File: src/rtl/card_datapath.sv
// Card-holding datapath for the baccarat engine: six card slots, hand scores,
// seven-segment displays and debug status (dealt-card count, sticky error).
module card_datapath (
  input  logic       slow_clock,
  input  logic       resetb,
  input  logic [3:0] new_card,
  input  logic       load_pcard1,
  input  logic       load_pcard2,
  input  logic       load_pcard3,
  input  logic       load_dcard1,
  input  logic       load_dcard2,
  input  logic       load_dcard3,
  output logic [3:0] pcard3,
  output logic [3:0] pscore,
  output logic [3:0] dscore,
  output logic [6:0] HEX0,
  output logic [6:0] HEX1,
  output logic [6:0] HEX2,
  output logic [6:0] HEX3,
  output logic [6:0] HEX4,
  output logic [6:0] HEX5,
  output logic [2:0] cards_dealt,
  output logic       card_error
);

  logic [3:0] p1_q, p2_q, p3_q, d1_q, d2_q, d3_q;
  logic [2:0] dealt_q;
  logic       error_q;
  logic       card_ok;
  logic       any_load;
  logic [3:0] load_val;
  logic [4:0] psum, dsum;

  // Baccarat point value: face value for A..9, zero for tens, faces and empty.
  function automatic logic [3:0] card_value(input logic [3:0] c);
    return ((c >= 4'd1) && (c <= 4'd9)) ? c : 4'd0;
  endfunction

  // Active-low segment pattern, bit order {g,f,e,d,c,b,a}; empty/illegal blanks.
  function automatic logic [6:0] seg(input logic [3:0] c);
    logic [6:0] s;
    case (c)
      4'd1:    s = 7'b0001000;
      4'd2:    s = 7'b0100100;
      4'd3:    s = 7'b0110000;
      4'd4:    s = 7'b0011001;
      4'd5:    s = 7'b0010010;
      4'd6:    s = 7'b0000010;
      4'd7:    s = 7'b1111000;
      4'd8:    s = 7'b0000000;
      4'd9:    s = 7'b0010000;
      4'd10:   s = 7'b1000000;
      4'd11:   s = 7'b1100001;
      4'd12:   s = 7'b0011000;
      4'd13:   s = 7'b0001001;
      default: s = 7'b1111111;
    endcase
    return s;
  endfunction

  // Qualify the incoming card; illegal codes are stored as an empty slot.
  always_comb begin
    card_ok  = (new_card >= 4'd1) && (new_card <= 4'd13);
    load_val = card_ok ? new_card : 4'd0;
    any_load = load_pcard1 | load_pcard2 | load_pcard3 |
               load_dcard1 | load_dcard2 | load_dcard3;
  end

  // Slot registers and debug status; every addressed slot takes the same card.
  always_ff @(posedge slow_clock or negedge resetb) begin
    if (!resetb) begin
      p1_q    <= 4'd0;
      p2_q    <= 4'd0;
      p3_q    <= 4'd0;
      d1_q    <= 4'd0;
      d2_q    <= 4'd0;
      d3_q    <= 4'd0;
      dealt_q <= 3'd0;
      error_q <= 1'b0;
    end else begin
      if (load_pcard1) p1_q <= load_val;
      if (load_pcard2) p2_q <= load_val;
      if (load_pcard3) p3_q <= load_val;
      if (load_dcard1) d1_q <= load_val;
      if (load_dcard2) d2_q <= load_val;
      if (load_dcard3) d3_q <= load_val;
      // One count per loading cycle, saturating at a full six-card round.
      if (any_load && (dealt_q != 3'd6)) dealt_q <= dealt_q + 3'd1;
      if (any_load && !card_ok) error_q <= 1'b1;
    end
  end

  // Hand scores straight from the slots; max sum 27 fits in 5 bits.
  always_comb begin
    psum   = 5'(card_value(p1_q)) + 5'(card_value(p2_q)) + 5'(card_value(p3_q));
    dsum   = 5'(card_value(d1_q)) + 5'(card_value(d2_q)) + 5'(card_value(d3_q));
    pscore = 4'(psum % 5'd10);
    dscore = 4'(dsum % 5'd10);
  end

  // Displays and raw outputs.
  always_comb begin
    HEX0        = seg(p1_q);
    HEX1        = seg(p2_q);
    HEX2        = seg(p3_q);
    HEX3        = seg(d1_q);
    HEX4        = seg(d2_q);
    HEX5        = seg(d3_q);
    pcard3      = p3_q;
    cards_dealt = dealt_q;
    card_error  = error_q;
  end

endmodule

File: config.mk
export PLATFORM = asap7
export DESIGN_NAME = card_datapath
export DESIGN_NICKNAME = d
export VERILOG_FILES = /design/src/rtl/card_datapath.sv
export SDC_FILE = /design/constraint.sdc
export NUM_CORES = 1
export LEC_CHECK = 0
export ABC_AREA = 1
export CAP_MARGIN = 20
export CORE_MARGIN = 2
export CORE_UTILIZATION = 64
export CORNER = BC
export CTS_CLUSTER_DIAMETER = 5
export DETAILED_ROUTE_END_ITERATION = 6
export DONT_BUFFER_PORTS = 1
export HOLD_SLACK_MARGIN = 2.0
export PLACE_DENSITY_LB_ADDON = 0.2
export SYNTH_ARGS = -nofsm -noshare
export SYNTH_HDL_FRONTEND = slang
export SYNTH_SLANG_ARGS = --single-unit
File: constraint.sdc
# times in ps, capacitances in fF
create_clock -name slow_clock -period 480 [get_ports slow_clock]
set_input_delay 120 -clock slow_clock [delete_from_list [all_inputs] [get_ports slow_clock]]
set_output_delay 120 -clock slow_clock [all_outputs]
set_load 3 [all_outputs]
After elaboration in Yosys (flattened, before gate mapping)
Memory sizes are Yosys's and may differ from the RTL's. Index checks and enable logic that the tools add are counted.

Multiplexer cells: 7. Add/sub/neg operators: 5. Divide/modulo/power cells: 2. Bitwise logic cells: 5. $lt $le $gt $ge: 14. Reductions and logical operators: 10. Eq/ne operators: 1.

Operators with widths (count): greater-or-equal comparator 4 x 1 -> 1 bit (second input constant) (7); <= comparator 4 bit (second input constant) (7); two-way mux 4 bit (7); adder 4 x 4 -> 5 bit (2); adder 5 x 4 -> 5 bit (2); modulo 5 x 4 -> 5 bit (second input constant) (2); logical AND 1 bit (9); bitwise OR 1 bit (5); adder 3 x 1 -> 3 bit (second input constant) (1); != test 3 bit (second input constant) (1); zero test 1 bit (1).

Bits in registers: 28. Input port bits: 12. Word-level logic and storage cells: 58. Bits in read-only memories: 672. Output and inout bits: 58. Memories: 6.

Memory list: (no name shown) (depth 16, bits a word 7, rd ports 1, clocked after Yosys merged registers in 0, wr ports 0, RTL line 42) `case (c)`; (no name shown) (depth 16, bits a word 7, rd ports 1, clocked after Yosys merged registers in 0, wr ports 0, RTL line 42); (no name shown) (depth 16, bits a word 7, rd ports 1, clocked after Yosys merged registers in 0, wr ports 0, RTL line 42); (no name shown) (depth 16, bits a word 7, rd ports 1, clocked after Yosys merged registers in 0, wr ports 0, RTL line 42); (no name shown) (depth 16, bits a word 7, rd ports 1, clocked after Yosys merged registers in 0, wr ports 0, RTL line 42); (no name shown) (depth 16, bits a word 7, rd ports 1, clocked after Yosys merged registers in 0, wr ports 0, RTL line 42).

Longest topological paths before layout
Gate-level depths: netlist (run 1).

Depth after elaboration: 6. Mapped depth: 11. Gate-level depth less buffers: 10.

Worst setup path after synthesis (run 1)
No wires, ideal clock.

Path type: register -> output. Start point: reg d3_q[3]. End point: out dscore[1]. Path slack: 49.1 ps. Arrival: 310.9 ps. Data required time: 360.0 ps. Stages on the path, launching flop included: 10. Path buffers: 0. Path through: DFFASRHQNx1 INVx1 NOR2x1 FAx1 NOR2x2 FAx1 OAI21x1 NAND2x1 NAND2x1 XOR2x1.

Longest elaborated chain between the ends: 5. Elaborated cells between the ends (all ways): 6. Those cells by class: 1 x add/sub; 1 x div; 2 x order compare; 1 x mux; 1 x reduce/logical.

Ends and longest elaborated chain: from (decl) (RTL line 26) `logic [3:0] p1_q, p2_q, p3_q, d1_q, d2_q, d3_q;`; from (signal assigned) (RTL line 86) `if (load_dcard3) d3_q <= load_val;`; greater-or-equal comparator 4 x 1 -> 1 bit or <= comparator 4 bit (tied branches) (RTL line 36) `return ((c >= 4'd1) && (c <= 4'd9)) ? c : 4'd0;`; logical AND 1 bit (RTL line 36); two-way mux 4 bit * (RTL line 36); adder 5 x 4 -> 5 bit * (RTL line 96) `dsum = 5'(card_value(d1_q)) + 5'(card_value(d2_q)) + 5'(card_value(d3_q));`; modulo 5 x 4 -> 5 bit * (RTL line 98) `dscore = 4'(dsum % 5'd10);`; to (decl) (RTL line 15) `output logic [3:0] dscore,`.

Every way passes the cells marked *; elsewhere a longest branch is shown, timed or not.

Worst setup path in the final report (run 1)
Start point: reg d2_q[3]. End point: out dscore[1].

Longest elaborated chain between the ends: 6. Elaborated cells between the ends (all ways): 7. Those cells by class: 2 x add/sub; 1 x div; 2 x order compare; 1 x mux; 1 x reduce/logical.

Ends and longest elaborated chain: from (decl) (RTL line 26); from (signal assigned) (RTL line 85) `if (load_dcard2) d2_q <= load_val;`; greater-or-equal comparator 4 x 1 -> 1 bit or <= comparator 4 bit (tied branches) (RTL line 36); logical AND 1 bit (RTL line 36); two-way mux 4 bit * (RTL line 36); adder 4 x 4 -> 5 bit * (RTL line 96); adder 5 x 4 -> 5 bit * (RTL line 96); modulo 5 x 4 -> 5 bit * (RTL line 98).

Marked as above.

==> impl_metrics.toml, run 1 <==
[run_status]
status = "finished, final reports clean"

[global_routing]
use_m4_pct = 2.97
grt_max_degree = 29
use_m2_pct = 14.5
grt_pass1_wl_mm = 1.32
grt_pass1_vias = 2620
grt_overflow = 0
busiest_layer = "M2"
grtUsageTotal_pct = 6.66
grt_use_m3_pct = 13.4

[cts]
worstSkewPairLatency_ps = 39
cts_buffers = 3
ctsHtreeMaxLevel = 1
path_clk_slew_ps = 37
clock_path_buffers = 2
root_buffer = "BUFx2"
holdBufCountCts = 0
cts_tree = "built"
cts_sinks = 28

[placement]
placed_area_um2 = 42.9
pre_cts_slack_ps = 17.3
post-dp-hpwl_um = 678
gp_congestion = 0.580
buffer_ports.inserted = 0
dp_cells = 413

[sta]
hold_viol = 0
worst_slew_pin_slew_ps = 69.4
post-route-period-util_pct = 97.1
slew_violations = 0
fin_crit_ps = 466
fmax_ghz = 2.15
setup_violations = 0
setup_slack_ps = 14.1
slew_headroom_pct = 78.3
fin_setup_tns_ps = 0
finClkSkew_ps = 3.50
holdWs_ps = 39.5

[cells_and_area]
final_common_cell = "OA21x2"
fin_area_um2 = 44.0
synthToLayoutAreaGrowth_pct = 7.76
utilization_pct = 73.8
stdcell_count = 426
layout_common_cells = "OA21x2 (47), INVx1 (46), NAND2x1 (45)"
nets = 393
antennaDiodeCount = 0
drive_above_1_share_pct = 30.3

[floorplanning]
core_um2 = 59.6
dieArea_um2 = 144
die_h_um = 12.0
start_util_pct = 68.4
die_w_um = 12.0
fp-row-count = 28
ios = 70

[power_and_ir_drop]
p_sw_mw = 0.221
ir_drop_mv = 2.32
internal-power_mw = 0.235
finalPower_mw = 0.457
power_density_nw_per_um2 = 10400
power_frac_comb_pct = 67.7
swShare_pct = 48.5
power_frac_seq_pct = 24.1
clockPowerShare_pct = 8.2
p_leak_nw = 24.1

[worst_setup_path]
path_cells = "INVx1, NOR2x1, FAx1, BUFx3, NOR2x2, FAx1, BUFx3, OAI21x1, NAND2x1, NAND2x1, XOR2x1"
arrival_ps = 346
required_ps = 360
cp_slowest_cell = "DFFASRHQNx1"
worstPathMaxFanout = 8
r2r_slack_ps = 353
critical_path_class = "flop to primary output"
cp-end-kind = "primary output"
slowest_delay_ps = 58
crit_path_start_kind = "flop"
rr_worst_depth = 2

[detailed_routing]
drt_wl_total_um = 836
drt.antenna.violating_nets = 0
drc = 0
drt_iter0_markers = 107
via_per_inst = 7.12
first_pass_iters = 4
vias = 3031
wl_per_cell_um = 1.96

[hold_path]
min_path_type = "flop to flop"
min_path_cells = 1

[synth]
netlist_area_um2 = 40.8
syn-instance-count = 337
synth.distinct_cells = 35
yosysSeqAreaShare_pct = 26.0
synth_area_per_cell_um2 = 0.121
yosys_warnings = 1
ys_ff_latch = 28

[job]
drv_cap = 0
==> power by group through the flow <==
stage	Sequential [mW]	Clock (mW)	Combinational, mW
global route	0.111	0.0396	0.324
detailed placement	0.112	0	0.299
global placement	0.112	0	0.296
finish	0.110	0.0372	0.309
CTS	0.110	0.0368	0.302
floorplan	0.109	0	0.281
==> kinds of logic (layout without fill, tap and decap cells) <==
| kind of cell | count (synthesis) | after routing | share of synthesized area (%) |
|---|---|---|---|
| and+or+nand+nor | 109 | 109 | 24.5 |
| AOI/OAI and AO/OA | 108 | 108 | 28.6 |
| buffers and inverters | 62 | 68 | 8.26 |
| DFF | 28 | 28 | 26.0 |
| xor gates and xnor gates | 18 | 18 | 7.18 |
| adders and majority gates | 11 | 11 | 5.33 |
| other | 1 | 28 | 0.107 |
==> timing repair <==
action | in CTS | in global routing
endpoints found under the hold margin | 0 | 0
setup buffers | 1 | 8
pin swaps | 1 | 4
setup endpoints to repair | 3 | 5
gates resized for setup | 0 | 1
==> per-layer routing <==
layer | vias up | wire [um]
M1 | 1119 | -
M2 | 1646 | 283
M3 | 224 | 414
M4 | 42 | 107
M5 | 0 | 32
M6 | 0 | 0
M7 | - | 0
==> flip-flops by register name, indices dropped and copies added (netlist names) <==
register	cells
d3_q	4
d1_q	4
pcard3	4
p1_q	4
card_error	1
p2_q	4
cards_dealt	3
d2_q	4
==> area by class of cell <==
cell class              instances  area (um2)
multi-input cells             246        26.8
clock buffers                   3       0.219
well taps                      56        1.63
fillers                       344        15.6
tie cells                      28        1.22
inverters                      52        2.38
repair buffers                 12        1.05
clock inverters                 1      0.0729
flip-flops and latches         28        10.6
==> critical path, delay by kind of cell (launching register included) <==
kind            cells  cell delay (ps)
fa+ha+maj           2               81
compound gates      1               14
buf+inv             3               71
xor+xnor            1               24
flops               1               58
simple gates        4               58
==> cell usage after synthesis <==
cell type | n | area, um2
MAJx2 | 1 | 0.131
XOR2x2 | 14 | 2.25
NOR2x2 | 2 | 0.292
DFFASRHQNx1 | 28 | 10.6
AO22x1 | 2 | 0.262
OAI21x1 | 8 | 0.933
XNOR2x2 | 1 | 0.160
BUFx6f | 3 | 0.437
OR2x2 | 2 | 0.175
FAx1 | 10 | 2.04
NOR2x1 | 28 | 2.45
AO21x1 | 26 | 2.27
TIEHIx1 | 1 | 0.0437
AND3x1 | 5 | 0.437
NAND2x1 | 45 | 3.94
OR4x1 | 1 | 0.102
BUFx3 | 1 | 0.0875
BUFx2 | 5 | 0.365
NAND2x2 | 3 | 0.437
AND2x2 | 20 | 1.75
OAI22x1 | 2 | 0.292
BUFx4f | 1 | 0.117
NAND3x1 | 1 | 0.160
AO221x1 | 10 | 1.46
AOI21x1 | 4 | 0.467
AOI211x1 | 2 | 0.350
AO32x1 | 6 | 0.700
NOR3x1 | 1 | 0.160
INVx2 | 4 | 0.233
INVx1 | 47 | 2.06
AOI22x1 | 1 | 0.146
OA21x2 | 47 | 4.80
XOR2x1 | 3 | 0.525
OR3x1 | 1 | 0.0875
INVx3 | 1 | 0.0729
==> path summary, 6_finish.rpt <==
path                            startpoint          to
worst max-delay path               d2_q[3]   dscore[1]
worst min-delay path            card_error  card_error
worst max register to register     p1_q[2]     p1_q[2]
worst min register to register  card_error  card_error
max in group asynchronous           resetb     d2_q[2]
min in group asynchronous           resetb  card_error
(Power assumes the default switching activity.)
==> run 2, diff against run 1 <==
--- a/config.mk
+++ b/config.mk
@@ -5,7 +5,6 @@
 export SDC_FILE = /design/constraint.sdc
 export NUM_CORES = 1
 export LEC_CHECK = 0
-export ABC_AREA = 1
 export CAP_MARGIN = 20
 export CORE_MARGIN = 2
 export CORE_UTILIZATION = 64
==> impl_metrics.toml, run 2 <==
[run_status]
status = "finished, final reports clean"

[floorplanning]
start_util_pct = 67.6
dieArea_um2 = 149
fp-row-count = 29
die_w_um = 12.2
ios = 70
die_h_um = 12.2
core_um2 = 63.8

[synth]
syn-instance-count = 375
async_reset_ff_share_pct = 100
synthFlopType = "DFFASRHQNx1"
yosys_warnings = 1
synth_area_leaders = "DFFASRHQNx1 (25%), AO21x1 (11%), NOR2x1 (9.1%), AND2x2 (7.3%), FAx1 (4.7%)"
synth.distinct_cells = 34
synth_area_per_cell_um2 = 0.115
yosysSeqAreaShare_pct = 24.6
synth_commonest_cells = "AO21x1 (54), NOR2x1 (45), INVx1 (40), AND2x2 (36), DFFASRHQNx1 (28)"
yosys.area.top_type = "DFFASRHQNx1"
synth_top_area_share_pct = 24.6
ys_ff_latch = 28
netlist_area_um2 = 43.2
synth_most_common_cell = "AO21x1"

[global_routing]
grt_max_degree = 29
grt_overflow = 0
use_m4_pct = 2.95
grt_pass1_wl_mm = 1.29
grtUsageTotal_pct = 6.32
grt_pass1_vias = 2717
use_m2_pct = 14.5
busiest_layer = "M2"
grt_use_m3_pct = 12.1

[worst_setup_path]
r2r-start = "cards_dealt[0]"
r2r_slack_ps = 364
required_ps = 360
cp_slowest_cell = "DFFASRHQNx1"
crit_path_start_kind = "flop"
path_cells = "INVx1, OA21x2, FAx1, OR2x2, FAx1, XNOR2x1, XNOR2x2, OR2x2, AND4x1, OR3x1"
crit_buf_inv = 1
rr_worst_depth = 3
worstPathMaxFanout = 9
endpoint = "pscore[1]"
arrival_ps = 348
critical_path_class = "flop to primary output"
cp-startpoint = "pcard3[0]"
cpLargestDelayFamily = "simple AND/OR/NAND/NOR gates"
slowest_delay_ps = 69
worst-path-stages = 10
rr_endpoint = "cards_dealt[1]"
cp-end-kind = "primary output"

[placement]
post-dp-hpwl_um = 657
buffer_ports.inserted = 0
placed_area_um2 = 44.3
gp_congestion = 0.566

[power_and_ir_drop]
clockPowerShare_pct = 10.1
internal-power_mw = 0.234
p_leak_nw = 25.4
ir_drop_mv = 2.05
swShare_pct = 45.4
power_density_nw_per_um2 = 9470
power_frac_seq_pct = 24.4
p_sw_mw = 0.194
power_frac_comb_pct = 65.4

[cts]
cts_buffers = 3
worstSkewPairLatency_ps = 37
clock_path_buffers = 2
holdBufCountCts = 0
root_buffer = "BUFx2"
path_clk_slew_ps = 33
cts_sinks = 28
cts_tree = "built"
ctsHtreeMaxLevel = 1

[detailed_routing]
wl_per_cell_um = 1.79
vias = 3076
first_pass_iters = 4
drt.antenna.violating_nets = 0
via_per_inst = 6.88
drt_iter0_markers = 117
drt_wl_total_um = 802
drc = 0

[cells_and_area]
antennaDiodeCount = 0
fin_area_um2 = 45.2
layout_common_cells = "AO21x1 (54), NOR2x1 (45), INVx1 (40)"
nets = 412
utilization_pct = 70.7
drive_above_1_share_pct = 28.8
nFillCells = 369
final_common_cell = "AO21x1"
synthToLayoutAreaGrowth_pct = 4.63

[job]
drv_cap = 0

[sta]
rsz0062_at_grt = "false"
slew_headroom_pct = 78.1
fin_setup_tns_ps = 0
setup_violations = 0
hold_viol = 0
worst_slew_pin_slew_ps = 70.2
fin_crit_ps = 468
slew_violations = 0
post-route-period-util_pct = 97.5
fmax_ghz = 2.14
finClkSkew_ps = 3.15

[hold_path]
min_path_type = "flop to flop"
-- run 2: logic make-up after synthesis --
logic type | after synthesis | share of synthesized area (%)
AOI/OAI and AO/OA | 109 | 26.0
xor gates and xnor gates | 15 | 5.64
adders and majority gates | 13 | 5.64
buffers and inverters | 71 | 9.76
DFF | 28 | 24.6
other | 1 | 0.101
and+or+nand+nor | 138 | 28.2
-- run 2: final cells by class --
class | instances | area (um2) | area share, %
multi-input cells | 275 | 28.3 | 62.6
flip-flops and latches | 28 | 10.6 | 23.5
inverters | 41 | 1.81 | 4.00
repair buffers | 13 | 1.14 | 2.52
clock buffers | 4 | 0.394 | 0.872
tie cells | 28 | 1.22 | 2.71
well taps | 58 | 1.69 | 3.75
-- run 2: per-stage QoR --
stage / power, mW / instances / hold slack, ps / worst slack, ps
2_1_floorplan: 0.370 / 402 / 35.9 / 50.8
3_3_place_gp: 0.380 / 438 / 38.2 / 42.8
3_5_place_dp: 0.383 / 438 / 38.0 / 34.1
4_1_cts: 0.426 / 443 / 39.3 / 0.752
5_1_grt: 0.445 / 447 / 41.1 / 0.937
6_report: 0.428 / 447 / 39.7 / 12.1
-- run 2: timing repair --
item,CTS,global route
gates resized for setup,0,0
pin swaps,1,2
endpoints found under the hold margin,0,0
endpoints found under the setup margin,1,3
setup buffers,1,4
-- run 2: how the worst min path moves through the flow --
| stage | start | to | slack (ps) | depth (start not counted) |
|---|---|---|---|---|
| after floorplan | card_error | card_error | 36 | 1 |
| after global placement | card_error | card_error | 38 | 1 |
| after detailed placement | card_error | card_error | 38 | 1 |
| after CTS | card_error | card_error | 39 | 1 |
| after global routing | card_error | card_error | 41 | 1 |
| final | card_error | card_error | 40 | 1 |
-- run 2: per-layer routing --
layer	wire length (um)	part of all wire (%)
M5	30	3.7
M2	291	36
M7	0	0
M6	0	0
M3	379	47
M4	101	13
-- run 2: power by group through the flow --
stage | logic (mW) | clock network [mW] | registers (mW)
6_report | 0.280 | 0.0434 | 0.104
2_1_floorplan | 0.277 | 0 | 0.0933
4_1_cts | 0.278 | 0.0432 | 0.105
5_1_grt | 0.293 | 0.0463 | 0.106
3_3_place_gp | 0.274 | 0 | 0.107
3_5_place_dp | 0.276 | 0 | 0.107
==> run 3, diff against run 2 <==
--- a/config.mk
+++ b/config.mk
@@ -7,13 +7,15 @@
 export LEC_CHECK = 0
 export CAP_MARGIN = 20
 export CORE_MARGIN = 2
-export CORE_UTILIZATION = 64
+export CORE_UTILIZATION = 65
 export CORNER = BC
+export CTS_BUF_LIST = BUFx2_ASAP7_75t_R BUFx4_ASAP7_75t_R BUFx8_ASAP7_75t_R
 export CTS_CLUSTER_DIAMETER = 5
 export DETAILED_ROUTE_END_ITERATION = 6
 export DONT_BUFFER_PORTS = 1
 export HOLD_SLACK_MARGIN = 2.0
 export PLACE_DENSITY_LB_ADDON = 0.2
+export REMOVE_ABC_BUFFERS = 1
 export SYNTH_ARGS = -nofsm -noshare
 export SYNTH_HDL_FRONTEND = slang
 export SYNTH_SLANG_ARGS = --single-unit
==> impl_metrics.toml, run 3 (synthesized netlist as in run 2, its figures left out) <==
[run_status]
status = "finished, final reports clean"

[detailed_routing]
drt_wl_total_um = 826
drt_iter0_markers = 102
wl_per_cell_um = 1.83
drc = 0
vias = 3165
drt.antenna.violating_nets = 0
via_per_inst = 7.00
first_pass_iters = 2

[worst_setup_path]
arrival_ps = 347
critical_path_class = "flop to primary output"
worstPathMaxFanout = 9
slowest_delay_ps = 70
cp_slowest_cell = "DFFASRHQNx1"
required_ps = 360
cp-end-kind = "primary output"
path_cells = "INVx1, OA21x2, FAx1, OR2x2, FAx1, XNOR2x1, XNOR2x2, NAND2x1, AND2x2, AO32x1"
path_common_cell = "FAx1"
crit_path_start_kind = "flop"

[cts]
root_buffer = "BUFx2"
path_clk_slew_ps = 35
cts_tree = "built"
cts_resized = 0
holdBufCountCts = 0
worstSkewPairLatency_ps = 39
clock_path_buffers = 2
ctsHtreeMaxLevel = 1
cts_buffers = 3
cts_sinks = 28

[placement]
gp_congestion = 0.582
post-dp-hpwl_um = 659
dp_cells = 438
buffer_ports.inserted = 0

[global_routing]
grt_pass1_wl_mm = 1.31
grt_max_degree = 29
grt_overflow = 0
grtUsageTotal_pct = 6.45
grt_pass1_vias = 2784

[cells_and_area]
nets = 417
synthToLayoutAreaGrowth_pct = 5.40
drive_above_1_share_pct = 29.7
layout_common_cells = "AO21x1 (54), NOR2x1 (45), INVx1 (40)"
stdcell_count = 452
nFillCells = 360
final_common_cell = "AO21x1"
antennaDiodeCount = 0

[power_and_ir_drop]
power_density_nw_per_um2 = 9390
p_leak_nw = 25.7
ir_drop_mv = 1.95
finalPower_mw = 0.427

[sta]
rsz0062_at_grt = "false"
fin_crit_ps = 467
slew_headroom_pct = 78.4
fmax_ghz = 2.14
slew_violations = 0
fin_setup_tns_ps = 0
holdWs_ps = 38.9
setup_violations = 0
worst_slew_pin_slew_ps = 69.2
post-route-period-util_pct = 97.3
hold_viol = 0
finClkSkew_ps = 3.47

[floorplanning]
core_um2 = 63.0
die_w_um = 12.1
ios = 70
fp-row-count = 29
start_util_pct = 68.5
dieArea_um2 = 148
die_h_um = 12.1

[job]
drv_cap = 0

[hold_path]
min_path_type = "flop to flop"
## run 3: cell types whose count changed in the layout (fill, tap and decap cells not counted)
cell / before / now
BUFx8: 1 / 0
BUFx3: 13 / 18
INVx3: 0 / 1
## run 3: worst max-delay path, delay by kind of cell (launching register included)
kind	cells	cell delay (ps)
buffers and inverters	1	35
adders and majority gates	2	39
and+or+nand+nor	3	62
DFF	1	70
AOI/OAI and AO/OA	2	49
xor gates and xnor gates	2	52
## run 3: power breakdown
part	internal, mW	total, mW	switching, mW
sequential	0.0854	0.104	0.0185
clock	0.00990	0.0367	0.0268
combinational	0.134	0.286	0.152
## run 3: metal layers
layer	global-route usage (%)	up-vias	wire length [um]
M7	0	-	0
M6	0	0	0
M5	1.70	0	35
M4	2.78	39	102
M3	12.6	209	395
M2	14.3	1694	294
M1	-	1223	-
## run 3: final timing paths
kind / start / end / slack, ps / depth (start not counted)
min in group asynchronous: resetb / cards_dealt[1] / 58 / 0
worst min-delay path: card_error / card_error / 39 / 1
max in group asynchronous: resetb / d1_q[3] / 407 / 0
worst min register to register: card_error / card_error / 39 / 1
worst max-delay path: pcard3[0] / pscore[2] / 13 / 10
worst max register to register: cards_dealt[0] / cards_dealt[1] / 364 / 3
## run 3: final cells by class
class                   instances  area, um2  share of cell area, %
flip-flops and latches         28       10.6                   23.3
clock inverters                 1     0.0729                  0.160
inverters                      41       1.81                   3.97
clock buffers                   3      0.219                  0.481
multi-input cells             275       28.3                   62.2
well taps                      58       1.69                   3.72
repair buffers                 18       1.57                   3.46
tie cells                      28       1.22                   2.69
## run 3: what timing repair did
action,4_1_cts,5_1_grt
endpoints found under the setup margin,1,6
pin swaps,1,3
setup buffers,2,8
## run 3: metrics by stage
step           util, %  instance area, um2  worst slack [ps]
6_report          72.2                45.5              12.8
5_1_grt           72.2                45.5             0.539
4_1_cts           71.1                44.8              1.44
3_5_place_dp      70.4                44.3              32.5
3_3_place_gp      70.4                44.3              44.3
2_1_floorplan        -                41.9              42.5
